### src/rtl/bomb_pkg.sv
// Shared types and constants for the bomb sequencer: state encoding,
// fire-arm bit indices, coordinate width and the blast-set membership test.
package bomb_pkg;

   localparam int COORD_W = 5;
   localparam logic [COORD_W-1:0] GRID_MAX_DEF = 5'd18;

   localparam int DIR_N = 0;
   localparam int DIR_S = 1;
   localparam int DIR_E = 2;
   localparam int DIR_W = 3;

   typedef enum logic [1:0] {
      ST_IDLE  = 2'd0,
      ST_ARMED = 2'd1,
      ST_BOOM  = 2'd2,
      ST_CLEAR = 2'd3
   } bomb_state_e;

   // Arms are already masked at the grid edges, so the +/-1 never wraps into play.
   function automatic logic in_blast(
      input logic [COORD_W-1:0] bx,
      input logic [COORD_W-1:0] by,
      input logic [3:0]         fire,
      input logic [COORD_W-1:0] px,
      input logic [COORD_W-1:0] py
   );
      logic same_col;
      logic same_row;
      same_col = (px == bx);
      same_row = (py == by);
      return (same_col && same_row)
          || (fire[DIR_N] && same_col && (py == by - 1'b1))
          || (fire[DIR_S] && same_col && (py == by + 1'b1))
          || (fire[DIR_E] && same_row && (px == bx + 1'b1))
          || (fire[DIR_W] && same_row && (px == bx - 1'b1));
   endfunction

endpackage

### src/rtl/game_tick_prescaler.sv
// Free-running game-tick prescaler: one-cycle tick every TICK_DIV clocks.
// Shared with the monster movement logic, so it is never restarted locally.
module game_tick_prescaler #(
   parameter int TICK_DIV = 25_000_000
) (
   input  logic clk,
   input  logic RSTN,
   output logic tick
);

   localparam int CW = (TICK_DIV > 1) ? $clog2(TICK_DIV) : 1;
   localparam logic [CW-1:0] LAST = CW'(TICK_DIV - 1);

   logic [CW-1:0] cnt_q;
   logic [CW-1:0] cnt_d;

   always_comb begin
      cnt_d = (cnt_q == LAST) ? '0 : cnt_q + 1'b1;
   end

   always_ff @(posedge clk or negedge RSTN) begin
      if (!RSTN) cnt_q <= '0;
      else       cnt_q <= cnt_d;
   end

   assign tick = (cnt_q == LAST);

endmodule

### src/rtl/bomb_fuse_ctrl.sv
// Bomb lifecycle sequencer: place -> fuse countdown -> explosion -> clear.
// Optional remote detonation input is built in when BOMB_REMOTE_EN is defined.
//
//  state    | meaning
//  ---------+---------------------------------------------------------
//  ST_IDLE  | no bomb; valid place_we arms at the latched cell
//  ST_ARMED | bomb shown, fuse counts down on game ticks
//  ST_BOOM  | explosion shown, fire arms held, hits flagged once each
//  ST_CLEAR | single cycle that wipes the bomb and hit flags
module bomb_fuse_ctrl
   import bomb_pkg::*;
#(
   parameter int                     TICK_DIV   = 25_000_000,
   parameter int                     FUSE_TICKS = 3,
   parameter int                     FIRE_TICKS = 2,
   parameter logic [COORD_W-1:0]     GRID_MAX   = GRID_MAX_DEF
) (
   input  logic               clk,
   input  logic               RSTN,
   input  logic               place_we,
   input  logic [COORD_W-1:0] place_x,
   input  logic [COORD_W-1:0] place_y,
   input  logic [3:0]         wall,
   input  logic [COORD_W-1:0] Man_x,
   input  logic [COORD_W-1:0] Man_y,
   input  logic [COORD_W-1:0] Monster_x,
   input  logic [COORD_W-1:0] Monster_y,
   input  logic               Monster_alive,
`ifdef BOMB_REMOTE_EN
   input  logic               detonate,
`endif
   output logic               Bomb_EN,
   output logic [COORD_W-1:0] Bomb_x,
   output logic [COORD_W-1:0] Bomb_y,
   output logic               Boom,
   output logic [3:0]         Fire,
   output logic               man_hit,
   output logic               monster_hit,
   output logic               place_rej,
   output logic [4:0]         status
);

   logic tick;
   logic det;

   game_tick_prescaler #(.TICK_DIV(TICK_DIV)) u_prescaler (
      .clk  (clk),
      .RSTN (RSTN),
      .tick (tick)
   );

`ifdef BOMB_REMOTE_EN
   assign det = detonate;
`else
   assign det = 1'b0;
`endif

   bomb_state_e        state_q, state_d;
   logic [3:0]         cnt_q, cnt_d;
   logic [COORD_W-1:0] bomb_x_q, bomb_x_d;
   logic [COORD_W-1:0] bomb_y_q, bomb_y_d;
   logic               bomb_en_q, bomb_en_d;
   logic               boom_q, boom_d;
   logic [3:0]         fire_q, fire_d;
   logic               man_flag_q, man_flag_d;
   logic               mon_flag_q, mon_flag_d;
   logic               man_hit_q, man_hit_d;
   logic               mon_hit_q, mon_hit_d;
   logic               place_rej_q, place_rej_d;
   logic [4:0]         status_q, status_d;

   logic [3:0] fire_entry;
   logic       man_in;
   logic       mon_in;
   logic       last_tick;

   // Walls and grid edges both stop an arm; there is no wrap-around.
   always_comb begin
      fire_entry = ~wall;
      if (bomb_x_q == '0)       fire_entry[DIR_W] = 1'b0;
      if (bomb_x_q == GRID_MAX) fire_entry[DIR_E] = 1'b0;
      if (bomb_y_q == '0)       fire_entry[DIR_N] = 1'b0;
      if (bomb_y_q == GRID_MAX) fire_entry[DIR_S] = 1'b0;
   end

   assign man_in    = in_blast(bomb_x_q, bomb_y_q, fire_q, Man_x, Man_y);
   assign mon_in    = Monster_alive && in_blast(bomb_x_q, bomb_y_q, fire_q, Monster_x, Monster_y);
   assign last_tick = tick && (cnt_q == 4'd1);

   always_comb begin
      state_d     = state_q;
      cnt_d       = cnt_q;
      bomb_x_d    = bomb_x_q;
      bomb_y_d    = bomb_y_q;
      bomb_en_d   = bomb_en_q;
      boom_d      = boom_q;
      fire_d      = fire_q;
      man_flag_d  = man_flag_q;
      mon_flag_d  = mon_flag_q;
      man_hit_d   = 1'b0;
      mon_hit_d   = 1'b0;
      place_rej_d = 1'b0;
      status_d    = {state_q, cnt_q[2:0]};

      case (state_q)
         ST_IDLE: begin
            if (place_we) begin
               if ((place_x <= GRID_MAX) && (place_y <= GRID_MAX)) begin
                  state_d   = ST_ARMED;
                  cnt_d     = 4'(FUSE_TICKS);
                  bomb_x_d  = place_x;
                  bomb_y_d  = place_y;
                  bomb_en_d = 1'b1;
               end else begin
                  place_rej_d = 1'b1;
               end
            end
         end
         ST_ARMED: begin
            place_rej_d = place_we;
            if (det || last_tick) begin
               state_d = ST_BOOM;
               cnt_d   = 4'(FIRE_TICKS);
               boom_d  = 1'b1;
               fire_d  = fire_entry;
            end else if (tick) begin
               cnt_d = cnt_q - 4'd1;
            end
         end
         ST_BOOM: begin
            place_rej_d = place_we;
            if (man_in && !man_flag_q) begin
               man_hit_d  = 1'b1;
               man_flag_d = 1'b1;
            end
            if (mon_in && !mon_flag_q) begin
               mon_hit_d  = 1'b1;
               mon_flag_d = 1'b1;
            end
            if (last_tick) begin
               state_d   = ST_CLEAR;
               cnt_d     = 4'd0;
               bomb_en_d = 1'b0;
               boom_d    = 1'b0;
               fire_d    = 4'd0;
               bomb_x_d  = '0;
               bomb_y_d  = '0;
            end else if (tick) begin
               cnt_d = cnt_q - 4'd1;
            end
         end
         ST_CLEAR: begin
            place_rej_d = place_we;
            man_flag_d  = 1'b0;
            mon_flag_d  = 1'b0;
            state_d     = ST_IDLE;
         end
         default: state_d = ST_IDLE;
      endcase
   end

   always_ff @(posedge clk or negedge RSTN) begin
      if (!RSTN) begin
         state_q     <= ST_IDLE;
         cnt_q       <= 4'd0;
         bomb_x_q    <= '0;
         bomb_y_q    <= '0;
         bomb_en_q   <= 1'b0;
         boom_q      <= 1'b0;
         fire_q      <= 4'd0;
         man_flag_q  <= 1'b0;
         mon_flag_q  <= 1'b0;
         man_hit_q   <= 1'b0;
         mon_hit_q   <= 1'b0;
         place_rej_q <= 1'b0;
         status_q    <= 5'd0;
      end else begin
         state_q     <= state_d;
         cnt_q       <= cnt_d;
         bomb_x_q    <= bomb_x_d;
         bomb_y_q    <= bomb_y_d;
         bomb_en_q   <= bomb_en_d;
         boom_q      <= boom_d;
         fire_q      <= fire_d;
         man_flag_q  <= man_flag_d;
         mon_flag_q  <= mon_flag_d;
         man_hit_q   <= man_hit_d;
         mon_hit_q   <= mon_hit_d;
         place_rej_q <= place_rej_d;
         status_q    <= status_d;
      end
   end

   assign Bomb_EN     = bomb_en_q;
   assign Bomb_x      = bomb_x_q;
   assign Bomb_y      = bomb_y_q;
   assign Boom        = boom_q;
   assign Fire        = fire_q;
   assign man_hit     = man_hit_q;
   assign monster_hit = mon_hit_q;
   assign place_rej   = place_rej_q;
   assign status      = status_q;

endmodule

### config.mk
export PLATFORM = asap7
export DESIGN_NAME = bomb_fuse_ctrl
export DESIGN_NICKNAME = d
export VERILOG_FILES = /design/src/rtl/bomb_pkg.sv /design/src/rtl/game_tick_prescaler.sv /design/src/rtl/bomb_fuse_ctrl.sv
export SDC_FILE = /design/constraint.sdc
export NUM_CORES = 1
export LEC_CHECK = 0
export ABC_CLOCK_PERIOD_IN_PS = 275
export CAP_MARGIN = 10
export CORE_ASPECT_RATIO = 0.5
export CORE_UTILIZATION = 35
export CORNER = BC
export CTS_BUF_LIST = BUFx8_ASAP7_75t_R
export DETAILED_ROUTE_END_ITERATION = 10
export DONT_BUFFER_PORTS = 1
export GPL_TIMING_DRIVEN = 0
export HOLD_SLACK_MARGIN = 2.0
export PLACE_DENSITY = 0.64
export RECOVER_POWER = 25
export SYNTH_ARGS = -nofsm -noshare
export SYNTH_HDL_FRONTEND = slang
export SYNTH_SLANG_ARGS = --single-unit
### constraint.sdc
# times in ps, capacitances in fF
create_clock -name clk -period 275 [get_ports clk]
set_clock_uncertainty 10 [all_clocks]
set_input_delay 27.5 -clock clk [delete_from_list [all_inputs] [get_ports clk]]
set_output_delay 27.5 -clock clk [all_outputs]
set_load 3 [all_outputs]
==> results of run 1 <==
-- worst paths after layout --
kind,from,to,depth (start not counted)
setup / recovery,u_prescaler.cnt_q[3],u_prescaler.cnt_q[21],7
max in group asynchronous,RSTN,man_flag_q,1
hold / removal,place_y[3],Bomb_y[3],3
setup reg to reg,u_prescaler.cnt_q[3],u_prescaler.cnt_q[21],7
min in group asynchronous,RSTN,u_prescaler.cnt_q[20],1
hold reg to reg,Boom,Boom,1
-- placed cells by master (no fill, tap or decap), drive strengths merged, types with 5 or more instances in the layout --
cell / instances
AO32: 5
OA21: 7
AO22: 12
BUF: 71
AND5: 7
OR3: 18
NOR2: 17
AND4: 9
NAND2: 14
XOR2: 31
OAI21: 15
AND3: 19
AND2: 16
OA211: 5
TIEHI: 57
DFFASRHQN: 57
OR2: 12
INV: 45
XNOR2: 20
AOI21: 10
OR4: 7
AO21: 22
-- area by class of cell --
type                       instances  area (um2)
buffer                            15        1.09
clock buffer                      11        1.92
clock inverter                     3       0.204
fill                             719        87.3
inverter                          42        1.84
multi-input combinational        259        29.4
sequential                        57        21.6
tap                               64        1.87
tie                               57        2.49
timing repair buffer              45        3.44
-- registers in the layout, summed over array words and instances (netlist names) --
name / flops
u_prescaler.cnt_q: 25
Bomb_x: 5
Bomb_y: 5
status: 5
Fire: 4
cnt_q: 4
state_q: 2
Bomb_EN: 1
Boom: 1
man_flag_q: 1
man_hit: 1
mon_flag_q: 1
monster_hit: 1
place_rej: 1
-- logic make-up (layout without fill, tap and decap cells) --
logic type                after synthesis  count (layout)
and+or+nand+nor                       125             125
AOI/OAI and AO/OA                      83              83
DFF                                    57              57
buffers and inverters                  57             116
xor gates and xnor gates               51              51
other                                   1              57
-- power by group --
part | internal, W | switching [W] | leakage (nW)
clock network | 0.000184 | 0.000118 | 1.80
logic | 0.0000280 | 0.0000289 | 28.6
registers | 0.000190 | 0.0000000949 | 6.03
total | 0.000402 | 0.000147 | 36.4
-- repair_timing --
item                       4_1_cts  5_1_grt
resized for setup                0        1
setup buffers                    5        6
setup endpoints to repair        6        3
hold endpoints to repair        74        1
pin swaps                        3        3
hold buffers                    33        1
-- worst register-to-register path: stages, from the launching register on --
cell and delay [ps]:
DFFASRHQNx1_ASAP7_75t_R 45, OR5x1_ASAP7_75t_R 39, OR5x1_ASAP7_75t_R 32, OR4x1_ASAP7_75t_R 31
OR3x2_ASAP7_75t_R 31, OR3x1_ASAP7_75t_R 29, XOR2x2_ASAP7_75t_R 27, AND2x2_ASAP7_75t_R 14
-- metal layers --
layer  vias to the layer above  global-route usage (%)
M1                        1452                       -
M2                        2067                    12.9
M3                         170                    12.8
M4                          73                    2.33
M5                           0                    2.61
M6                           0                       0
M7                           -                       0
-- metrics by stage --
stage          utilization (%)  TNS [ps]  hold WS, ps
6_report                  42.2         0         3.21
2_1_floorplan                -     -51.5        0.597
4_1_cts                   41.8         0         2.06
3_5_place_dp              38.6      -109         4.64
5_1_grt                   42.2     -1.54         2.10
3_3_place_gp              38.6      -107         5.55
==> run summary, run 1 <==
Run status
• result of the run: finished, final reports clean

Global route
• first-pass GRT wire length: 1.67 mm
• global-route congestion overflow total: 0
• via count of the first global-routing pass: 3525
• GRT Total Usage: 6.26%
• largest net degree at the start of global routing: 58

Timing
• final number of max-transition violations: 0
• Tcrit/Tclk final: 98.3%
• Slew HR: 41.4%
• setup slack after layout: 4.62 ps
• Tmin final: 270 ps
• unrepaired setup endpoints after global routing: yes
• Worst Tran Pin Value: 188 ps
• Fin. Hold Viols: 0
• achievable frequency: 3.70 GHz
• final setup violating endpoints: 0

Power
• worst vdd rail ir drop: 2.40 mV
• static power due to leakage: 36.4 nW
• power density over cell area: 8590 nW/um2
• Power Total: 0.000549 W

Synthesis
• portion of the post-synthesis area used by sequential elements: 40.0%
• simple-gate share of the synthesized area: 21.7%
• total standard cell area after synthesis: 54.0 um2
• register bit count reported by yosys: 57
• Gate Count Post-Synth: 374
• share of the synthesized area in the top cell type: 40.0%
• fraction of the mapped netlist area in compound gates: 17.6%
• dominant combinational cell family by area after synthesis: simple AND/OR/NAND/NOR gates
• most frequent cell after synthesis: DFFASRHQNx1_ASAP7_75t_R
• leading cell types by total area after synthesis: DFFASRHQNx1_ASAP7_75t_R (40%), XOR2x2_ASAP7_75t_R (9.2%), XNOR2x2_ASAP7_75t_R (5.9%), AO21x1_ASAP7_75t_R (3.6%), INVx1_ASAP7_75t_R (3.4%)
• leading post-synthesis cells by instance count: DFFASRHQNx1_ASAP7_75t_R (57), INVx1_ASAP7_75t_R (42), XOR2x2_ASAP7_75t_R (31)
• Async S/R FF share, synth: 100%
• adder and majority cell fraction of the synthesized area: 0%
• cell taking the most area after synthesis: DFFASRHQNx1_ASAP7_75t_R
• Primary FF master, synth: DFFASRHQNx1_ASAP7_75t_R
• XOR/XNOR Fraction of Synth Area: 15.2%
• yosys synthesis warning count: 1
• library cells used by synthesis: 32
• Post-Syn Area per Cell: 0.144 um2

CTS
• H-Tree Level Count: 3
• clock insertion delay at the later pin of the skew report: 40 ps
• maximum buffer depth of the clock tree: 2
• Root Buffer Master: BUFx8_ASAP7_75t_R
• Worst-path clk slew: 10 ps
• CTS buffer count: 9
• CTS sink cnt: 57
• TritonCTS clock tree: done

Placement
• half-perimeter wire length after detailed placement: 797 um
• routability congestion estimate: 0.548
• dpl ws: -33.4 ps
• DP Area: 58.3 um2
• number of buffer cells added on primary ports: 0
• Post-Place Cells: 494

Floorplanning
• Die Width: 19.6 um
• initial standard-cell utilization of the core: 35.7%
• # IOs: 62
• height of the die: 10.8 um
• DIE AREA: 211 um2
• Std-Cell Rows: 32
• core box area: 151 um2

Setup path
• CP endpoint kind: flop
• critical path fanouts, max: 5
• CP required: 291 ps
• Setup crit start kind: flop
• largest stage delay on the critical path: 45 ps
• Critical Path AT: 286 ps
• slowest library cell on the worst path: DFFASRHQNx1_ASAP7_75t_R
• Bufs and invs on worst path: 0
• CP top delay family: simple AND/OR/NAND/NOR gates
• most prevalent standard cell on the critical path: OR5x1_ASAP7_75t_R
• series of cell instances along the critical path: OR5x1, OR5x1, OR4x1, OR3x2, OR3x1, XOR2x2, AND2x2
• Setup Crit Path Kind: reg2reg
• FF-to-FF setup slack: 5 ps

Routing
• initial drt markers: 56
• via count of the routed design: 3762
• number of nets with antenna violations after routing: 0
• 1st-pass router iterations: 4
• Routed M4 length: 66 um
• DRC viols: 0
• total M3 wirelength after detailed routing: 517 um
• vias per cell: 6.80
• uppermost signal routing layer after detailed routing: M5
• routed length on M2: 398 um
• sum of routed wire length over all layers: 1.05 mm
• mean routed wirelength per cell: 1.89 um

Final layout
• cell area after layout: 63.9 um2
• Antenna Cells: 0
• net count of the finished layout: 524
• post-synthesis to final-layout area growth: 18.3%
• ratio of cells with drive above 1 in the final layout: 34.8%
• post-layout instance count excluding filler cells: 553

Run
• maxcap violations: 0

Worst hold path
• path class of the lowest-slack min-delay path: in2reg

(Power assumes the default switching activity.)
==> run 2: changes to the inputs <==
--- a/config.mk
+++ b/config.mk
@@ -5,7 +5,7 @@
 export SDC_FILE = /design/constraint.sdc
 export NUM_CORES = 1
 export LEC_CHECK = 0
-export ABC_CLOCK_PERIOD_IN_PS = 275
+export ABC_CLOCK_PERIOD_IN_PS = 240
 export CAP_MARGIN = 10
 export CORE_ASPECT_RATIO = 0.5
 export CORE_UTILIZATION = 35
==> constraint.sdc (replaced) <==
# times in ps, capacitances in fF
create_clock -name clk -period 240 [get_ports clk]
set_clock_uncertainty 10 [all_clocks]
set_input_delay 24 -clock clk [delete_from_list [all_inputs] [get_ports clk]]
set_output_delay 24 -clock clk [all_outputs]
set_load 3 [all_outputs]
==> run 2 against run 1 <==
  * The run now ends with negative setup slack unresolved
  * Combinational power up 29%
  * Final cell count grew 3.6%
  * Critical path type unchanged
  * Setup slack worse by 27 ps
  * Wire length increased by 1.8%
==> run summary, run 2 (synthesized netlist as in run 1, its figures left out) <==
Setup path
• number of cells on the critical path: 7
• series of cell instances along the critical path: OR5x1, OR5x1, OR4x1, OR3x2, OR3x1, XOR2x2, AND2x2
• CP endpoint kind: flop
• cell count of the worst reg-to-reg path: 7
• Critical Path AT: 278 ps
• Bufs and invs on worst path: 0
• critical path fanouts, max: 3
• Setup Crit Path Kind: reg2reg
• CP required: 256 ps
• CP top delay family: simple AND/OR/NAND/NOR gates
• slowest library cell on the worst path: DFFASRHQNx1_ASAP7_75t_R
• most prevalent standard cell on the critical path: OR5x1_ASAP7_75t_R
• Setup crit start kind: flop
• largest stage delay on the critical path: 43 ps

Floorplanning
• DIE AREA: 211 um2
• initial standard-cell utilization of the core: 35.7%
• height of the die: 10.8 um
• Std-Cell Rows: 32
• # IOs: 62
• core box area: 151 um2
• Die Width: 19.6 um

Global route
• via count of the first global-routing pass: 3609
• M4 Track Usage GR: 1.60%
• GRT Total Usage: 6.24%
• first-pass GRT wire length: 1.69 mm
• most utilized layer in the global route result: M3
• M3 track demand over resource in global routing: 13.2%
• GR M2 Demand/Resource: 13.2%
• global-route congestion overflow total: 0
• largest net degree at the start of global routing: 58

Final layout
• final cell utilization of the core: 43.8%
• register with the highest flop count: u_prescaler.cnt_q
• leading cell types in the layout, fill and taps excluded: DFFASRHQNx1_ASAP7_75t_R (57), TIEHIx1_ASAP7_75t_R (57), BUFx2_ASAP7_75t_R (51)
• post-synthesis to final-layout area growth: 22.6%
• Antenna Cells: 0
• ratio of cells with drive above 1 in the final layout: 38.1%
• Filler cells: 759
• flip-flop count of the largest register, all copies and words added: 25
• net count of the finished layout: 542

Timing
• Tmin final: 262 ps
• final number of max-transition violations: 0
• Worst Tran Pin Value: 192 ps
• Slew HR: 40.0%
• Tcrit/Tclk final: 109%
• achievable frequency: 3.82 GHz
• final setup violating endpoints: 6
• Setup TNS: -88.6 ps
• unrepaired setup endpoints after global routing: yes
• setup slack after layout: -22.0 ps
• Fin. Hold Viols: 0

Routing
• Routed M4 length: 60 um
• initial drt markers: 62
• DRC viols: 0
• routed length on M2: 407 um
• 1st-pass router iterations: 3
• via count of the routed design: 3919
• number of nets with antenna violations after routing: 0
• mean routed wirelength per cell: 1.86 um
• vias per cell: 6.84
• total M3 wirelength after detailed routing: 533 um
• sum of routed wire length over all layers: 1.07 mm

CTS
• Root Buffer Master: BUFx8_ASAP7_75t_R
• maximum buffer depth of the clock tree: 2
• H-Tree Level Count: 3
• Worst-path clk slew: 11 ps
• TritonCTS clock tree: done
• CTS buffer count: 9
• CTS sink cnt: 57
• clock insertion delay at the later pin of the skew report: 40 ps

Placement
• number of buffer cells added on primary ports: 0
• half-perimeter wire length after detailed placement: 804 um
• routability congestion estimate: 0.544

Power
• static power due to leakage: 39.2 nW
• worst vdd rail ir drop: 3.34 mV
• power density over cell area: 9580 nW/um2

Run status
• result of the run: finished with violations
• violations in the final reports: negative setup slack

Worst hold path
• number of cells traversed by the worst hold path: 4
• path class of the lowest-slack min-delay path: in2reg

Run
• maxcap violations: 0

## run 2: cell types whose count changed in the layout (fill, tap and decap cells not counted), moves of 2 or more
| cell | previous run | this run |
|---|---|---|
| INVx3_ASAP7_75t_R | 0 | 3 |
| BUFx3_ASAP7_75t_R | 11 | 23 |
| BUFx2_ASAP7_75t_R | 49 | 51 |
| AND4x2_ASAP7_75t_R | 0 | 2 |
| BUFx6f_ASAP7_75t_R | 0 | 4 |
| AND4x1_ASAP7_75t_R | 9 | 7 |
## run 2: what timing repair did
item | 4_1_cts | 5_1_grt
hold buffers | 43 | 1
endpoints found under the setup margin | 28 | 23
resized for setup | 8 | 10
hold endpoints to repair | 74 | 1
pin swaps | 6 | 8
setup buffers | 11 | 8
## run 2: path summary, 6_finish.rpt
| check | slack [ps] | end | from |
|---|---|---|---|
| max | -22 | u_prescaler.cnt_q[21] | u_prescaler.cnt_q[4] |
| min | 4 | Fire[3] | wall[3] |
| max in group asynchronous | 171 | u_prescaler.cnt_q[19] | RSTN |
| min in group asynchronous | 9 | Bomb_y[3] | RSTN |
| max reg2reg | -22 | u_prescaler.cnt_q[21] | u_prescaler.cnt_q[4] |
| min reg2reg | 28 | mon_flag_q | mon_flag_q |
## run 2: metal layers
layer  part of all wire (%)  up-vias
M7                        0        -
M6                        0        0
M5                      6.0        0
M4                      5.6       65
M3                       50      154
M2                       38     2210
M1                        -     1490
## run 2: metrics by stage
step	setup slack, ps	total power [W]	instances	instance area, um2	hold WS (ps)
final	-22.0	0.000634	573	66.1	4.33
after global routing	-28.9	0.000652	573	66.1	3.29
after CTS	-23.3	0.000637	564	64.9	2.02
after detailed placement	-67.5	0.000273	494	58.5	-2.04
after global placement	-66.7	0.000273	494	58.5	-1.86
after floorplan	-54.8	0.000270	430	56.6	-2.90
## run 2: worst reg2reg max path, stage delays in order (launching register included)
cell	delay, ps
DFFASRHQNx1_ASAP7_75t_R	43
OR5x1_ASAP7_75t_R	38
OR5x1_ASAP7_75t_R	31
OR4x1_ASAP7_75t_R	31
OR3x2_ASAP7_75t_R	28
OR3x1_ASAP7_75t_R	27
XOR2x2_ASAP7_75t_R	27
AND2x2_ASAP7_75t_R	14
## run 2: layout make-up
type	count	area, um2	area share (%)
timing repair buffer	63	4.99	7.54
buffer	15	1.33	2.01
clock inverter	6	0.408	0.617
tap	64	1.87	2.82
clock buffer	10	1.75	2.64
tie	57	2.49	3.77
sequential	57	21.6	32.7
inverter	42	1.87	2.82
multi-input combinational	259	29.8	45.1
## run 2: where the power goes
group	internal, W	switching [W]	total, W
Combinational	0.0000377	0.0000354	0.0000732
Sequential	0.000218	0.0000000937	0.000218
Clock	0.000198	0.000145	0.000343
Total	0.000454	0.000180	0.000634
==> run 3: changes to the inputs <==
--- a/config.mk
+++ b/config.mk
@@ -8,14 +8,13 @@
 export ABC_CLOCK_PERIOD_IN_PS = 240
 export CAP_MARGIN = 10
 export CORE_ASPECT_RATIO = 0.5
-export CORE_UTILIZATION = 35
+export CORE_UTILIZATION = 57
 export CORNER = BC
-export CTS_BUF_LIST = BUFx8_ASAP7_75t_R
 export DETAILED_ROUTE_END_ITERATION = 10
 export DONT_BUFFER_PORTS = 1
 export GPL_TIMING_DRIVEN = 0
 export HOLD_SLACK_MARGIN = 2.0
-export PLACE_DENSITY = 0.64
+export PLACE_DENSITY = 0.89
 export RECOVER_POWER = 25
 export SYNTH_ARGS = -nofsm -noshare
 export SYNTH_HDL_FRONTEND = slang
==> run 3 against run 2 <==
  * The flow still finishes with violations (negative setup slack)
  * Wire length grew 19%
  * Sequential share of layout area increased by 0.31 points
  * Utilization grew 27 points
  * Hold slack improved by 0.85 ps
  * Critical path depth unchanged
  * Critical endpoint unchanged
==> run summary, run 3 (synthesized netlist as in run 1, its figures left out) <==
Global route
• GRT Total Usage: 10.6%
• largest net degree at the start of global routing: 58
• global-route congestion overflow total: 0
• M3 track demand over resource in global routing: 21.7%
• via count of the first global-routing pass: 3805
• first-pass GRT wire length: 1.88 mm
• GR M2 Demand/Resource: 23.0%
• M4 Track Usage GR: 3.26%
• most utilized layer in the global route result: M2

Routing
• vias per cell: 7.66
• 1st-pass router iterations: 4
• mean routed wirelength per cell: 2.25 um
• via count of the routed design: 4313
• initial drt markers: 89
• sum of routed wire length over all layers: 1.27 mm
• DRC viols: 0
• number of nets with antenna violations after routing: 0

Setup path
• largest stage delay on the critical path: 49 ps
• critical path fanouts, max: 4
• Critical Path AT: 288 ps
• CP endpoint kind: flop
• series of cell instances along the critical path: OR5x1, OR5x1, OR4x1, OR3x2, OR3x1, XOR2x2, AND2x2
• Setup crit start kind: flop
• Bufs and invs on worst path: 0
• CP required: 262 ps
• CP top delay family: simple AND/OR/NAND/NOR gates
• Setup Crit Path Kind: reg2reg
• most prevalent standard cell on the critical path: OR5x1_ASAP7_75t_R
• slowest library cell on the worst path: DFFASRHQNx1_ASAP7_75t_R

CTS
• Worst-path clk slew: 15 ps
• maximum buffer depth of the clock tree: 2
• CTS buffer count: 9
• TritonCTS clock tree: done
• CTS sink cnt: 57
• H-Tree Level Count: 3
• clock insertion delay at the later pin of the skew report: 45 ps
• Root Buffer Master: BUFx4_ASAP7_75t_R

Run
• maxcap violations: 0

Worst hold path
• path class of the lowest-slack min-delay path: in2reg

Timing
• achievable frequency: 3.76 GHz
• Fin. Hold Viols: 0
• setup slack after layout: -26.2 ps
• Tcrit/Tclk final: 111%
• unrepaired setup endpoints after global routing: yes
• Tmin final: 266 ps
• Worst Tran Pin Value: 179 ps
• final setup violating endpoints: 9
• final number of max-transition violations: 0
• Slew HR: 43.9%

Floorplanning
• core box area: 92.6 um2
• initial standard-cell utilization of the core: 58.3%
• Die Width: 15.8 um
• height of the die: 8.88 um
• # IOs: 62
• Std-Cell Rows: 25
• DIE AREA: 140 um2

Final layout
• Antenna Cells: 0
• leading cell types in the layout, fill and taps excluded: BUFx2_ASAP7_75t_R (58), DFFASRHQNx1_ASAP7_75t_R (57), TIEHIx1_ASAP7_75t_R (57)
• flip-flop count of the largest register, all copies and words added: 25
• register with the highest flop count: u_prescaler.cnt_q
• ratio of cells with drive above 1 in the final layout: 38.8%
• post-layout instance count excluding filler cells: 563
• net count of the finished layout: 546
• most common library cell in the layout ignoring fill and taps: BUFx2_ASAP7_75t_R
• post-synthesis to final-layout area growth: 21.4%

Power
• Power Total: 0.000612 W
• static power due to leakage: 38.5 nW
• power density over cell area: 9330 nW/um2
• worst vdd rail ir drop: 3.21 mV

Placement
• number of buffer cells added on primary ports: 0
• dpl ws: -67.0 ps
• half-perimeter wire length after detailed placement: 752 um
• routability congestion estimate: 0.583
• Post-Place Cells: 480

Run status
• violations in the final reports: negative setup slack
• result of the run: finished with violations

run 3: layout make-up:
cell class / count / area [um2]
Sequential cell: 57 / 21.6
Tie cell: 57 / 2.49
Clock buffer: 15 / 1.82
Fill cell: 347 / 27.1
Tap cell: 50 / 1.46
Inverter: 42 / 1.87
Timing Repair Buffer: 67 / 5.16
Clock inverter: 1 / 0.0729
Multi-Input combinational cell: 259 / 29.8
Buffer: 15 / 1.20
run 3: through the flow:
step | instance area [um2] | utilization [%] | setup TNS [ps] | hold slack (ps)
6_report | 65.5 | 70.8 | -114 | 5.17
5_1_grt | 65.5 | 70.8 | -165 | 4.58
4_1_cts | 64.7 | 69.8 | -75.9 | 2.89
3_5_place_dp | 58.1 | 62.7 | -405 | -2.12
3_3_place_gp | 58.1 | 62.7 | -358 | -2.04
2_1_floorplan | 56.6 | - | -243 | -2.90
run 3: worst min-delay path: cells and delay by family:
family | cells | cell delay, ps
AO/OA/AOI/OAI | 3 | 36
buffers and inverters | 1 | 12
run 3: repair_timing:
action / in CTS / in global routing
setup buffers: 12 / 7
endpoints found under the hold margin: 74 / 0
pin swaps: 8 / 5
gates resized for setup: 8 / 6
hold buffers: 48 / 0
endpoints found under the setup margin: 28 / 19
run 3: routing by layer:
metal  wire length (um)  vias up
M7                    0        -
M6                    0        0
M5                   65        0
M4                  175       71
M3                  635      448
M2                  390     2296
M1                    -     1498
run 3: report_power, final:
part | switching (W) | total, W | internal, W
clock network | 0.000132 | 0.000318 | 0.000185
logic | 0.0000383 | 0.0000771 | 0.0000388
registers | 0.000000103 | 0.000217 | 0.000217
total | 0.000171 | 0.000612 | 0.000441
run 3: worst paths after layout:
kind | from | to | slack (ps) | cells after the start
setup / recovery | u_prescaler.cnt_q[3] | u_prescaler.cnt_q[21] | -26 | 7
hold / removal | place_y[0] | place_rej | 5 | 4
min in group asynchronous | RSTN | Bomb_y[4] | 7 | 1
hold reg to reg | Fire[2] | Fire[2] | 30 | 1
max in group asynchronous | RSTN | u_prescaler.cnt_q[2] | 181 | 1
setup reg to reg | u_prescaler.cnt_q[3] | u_prescaler.cnt_q[21] | -26 | 7
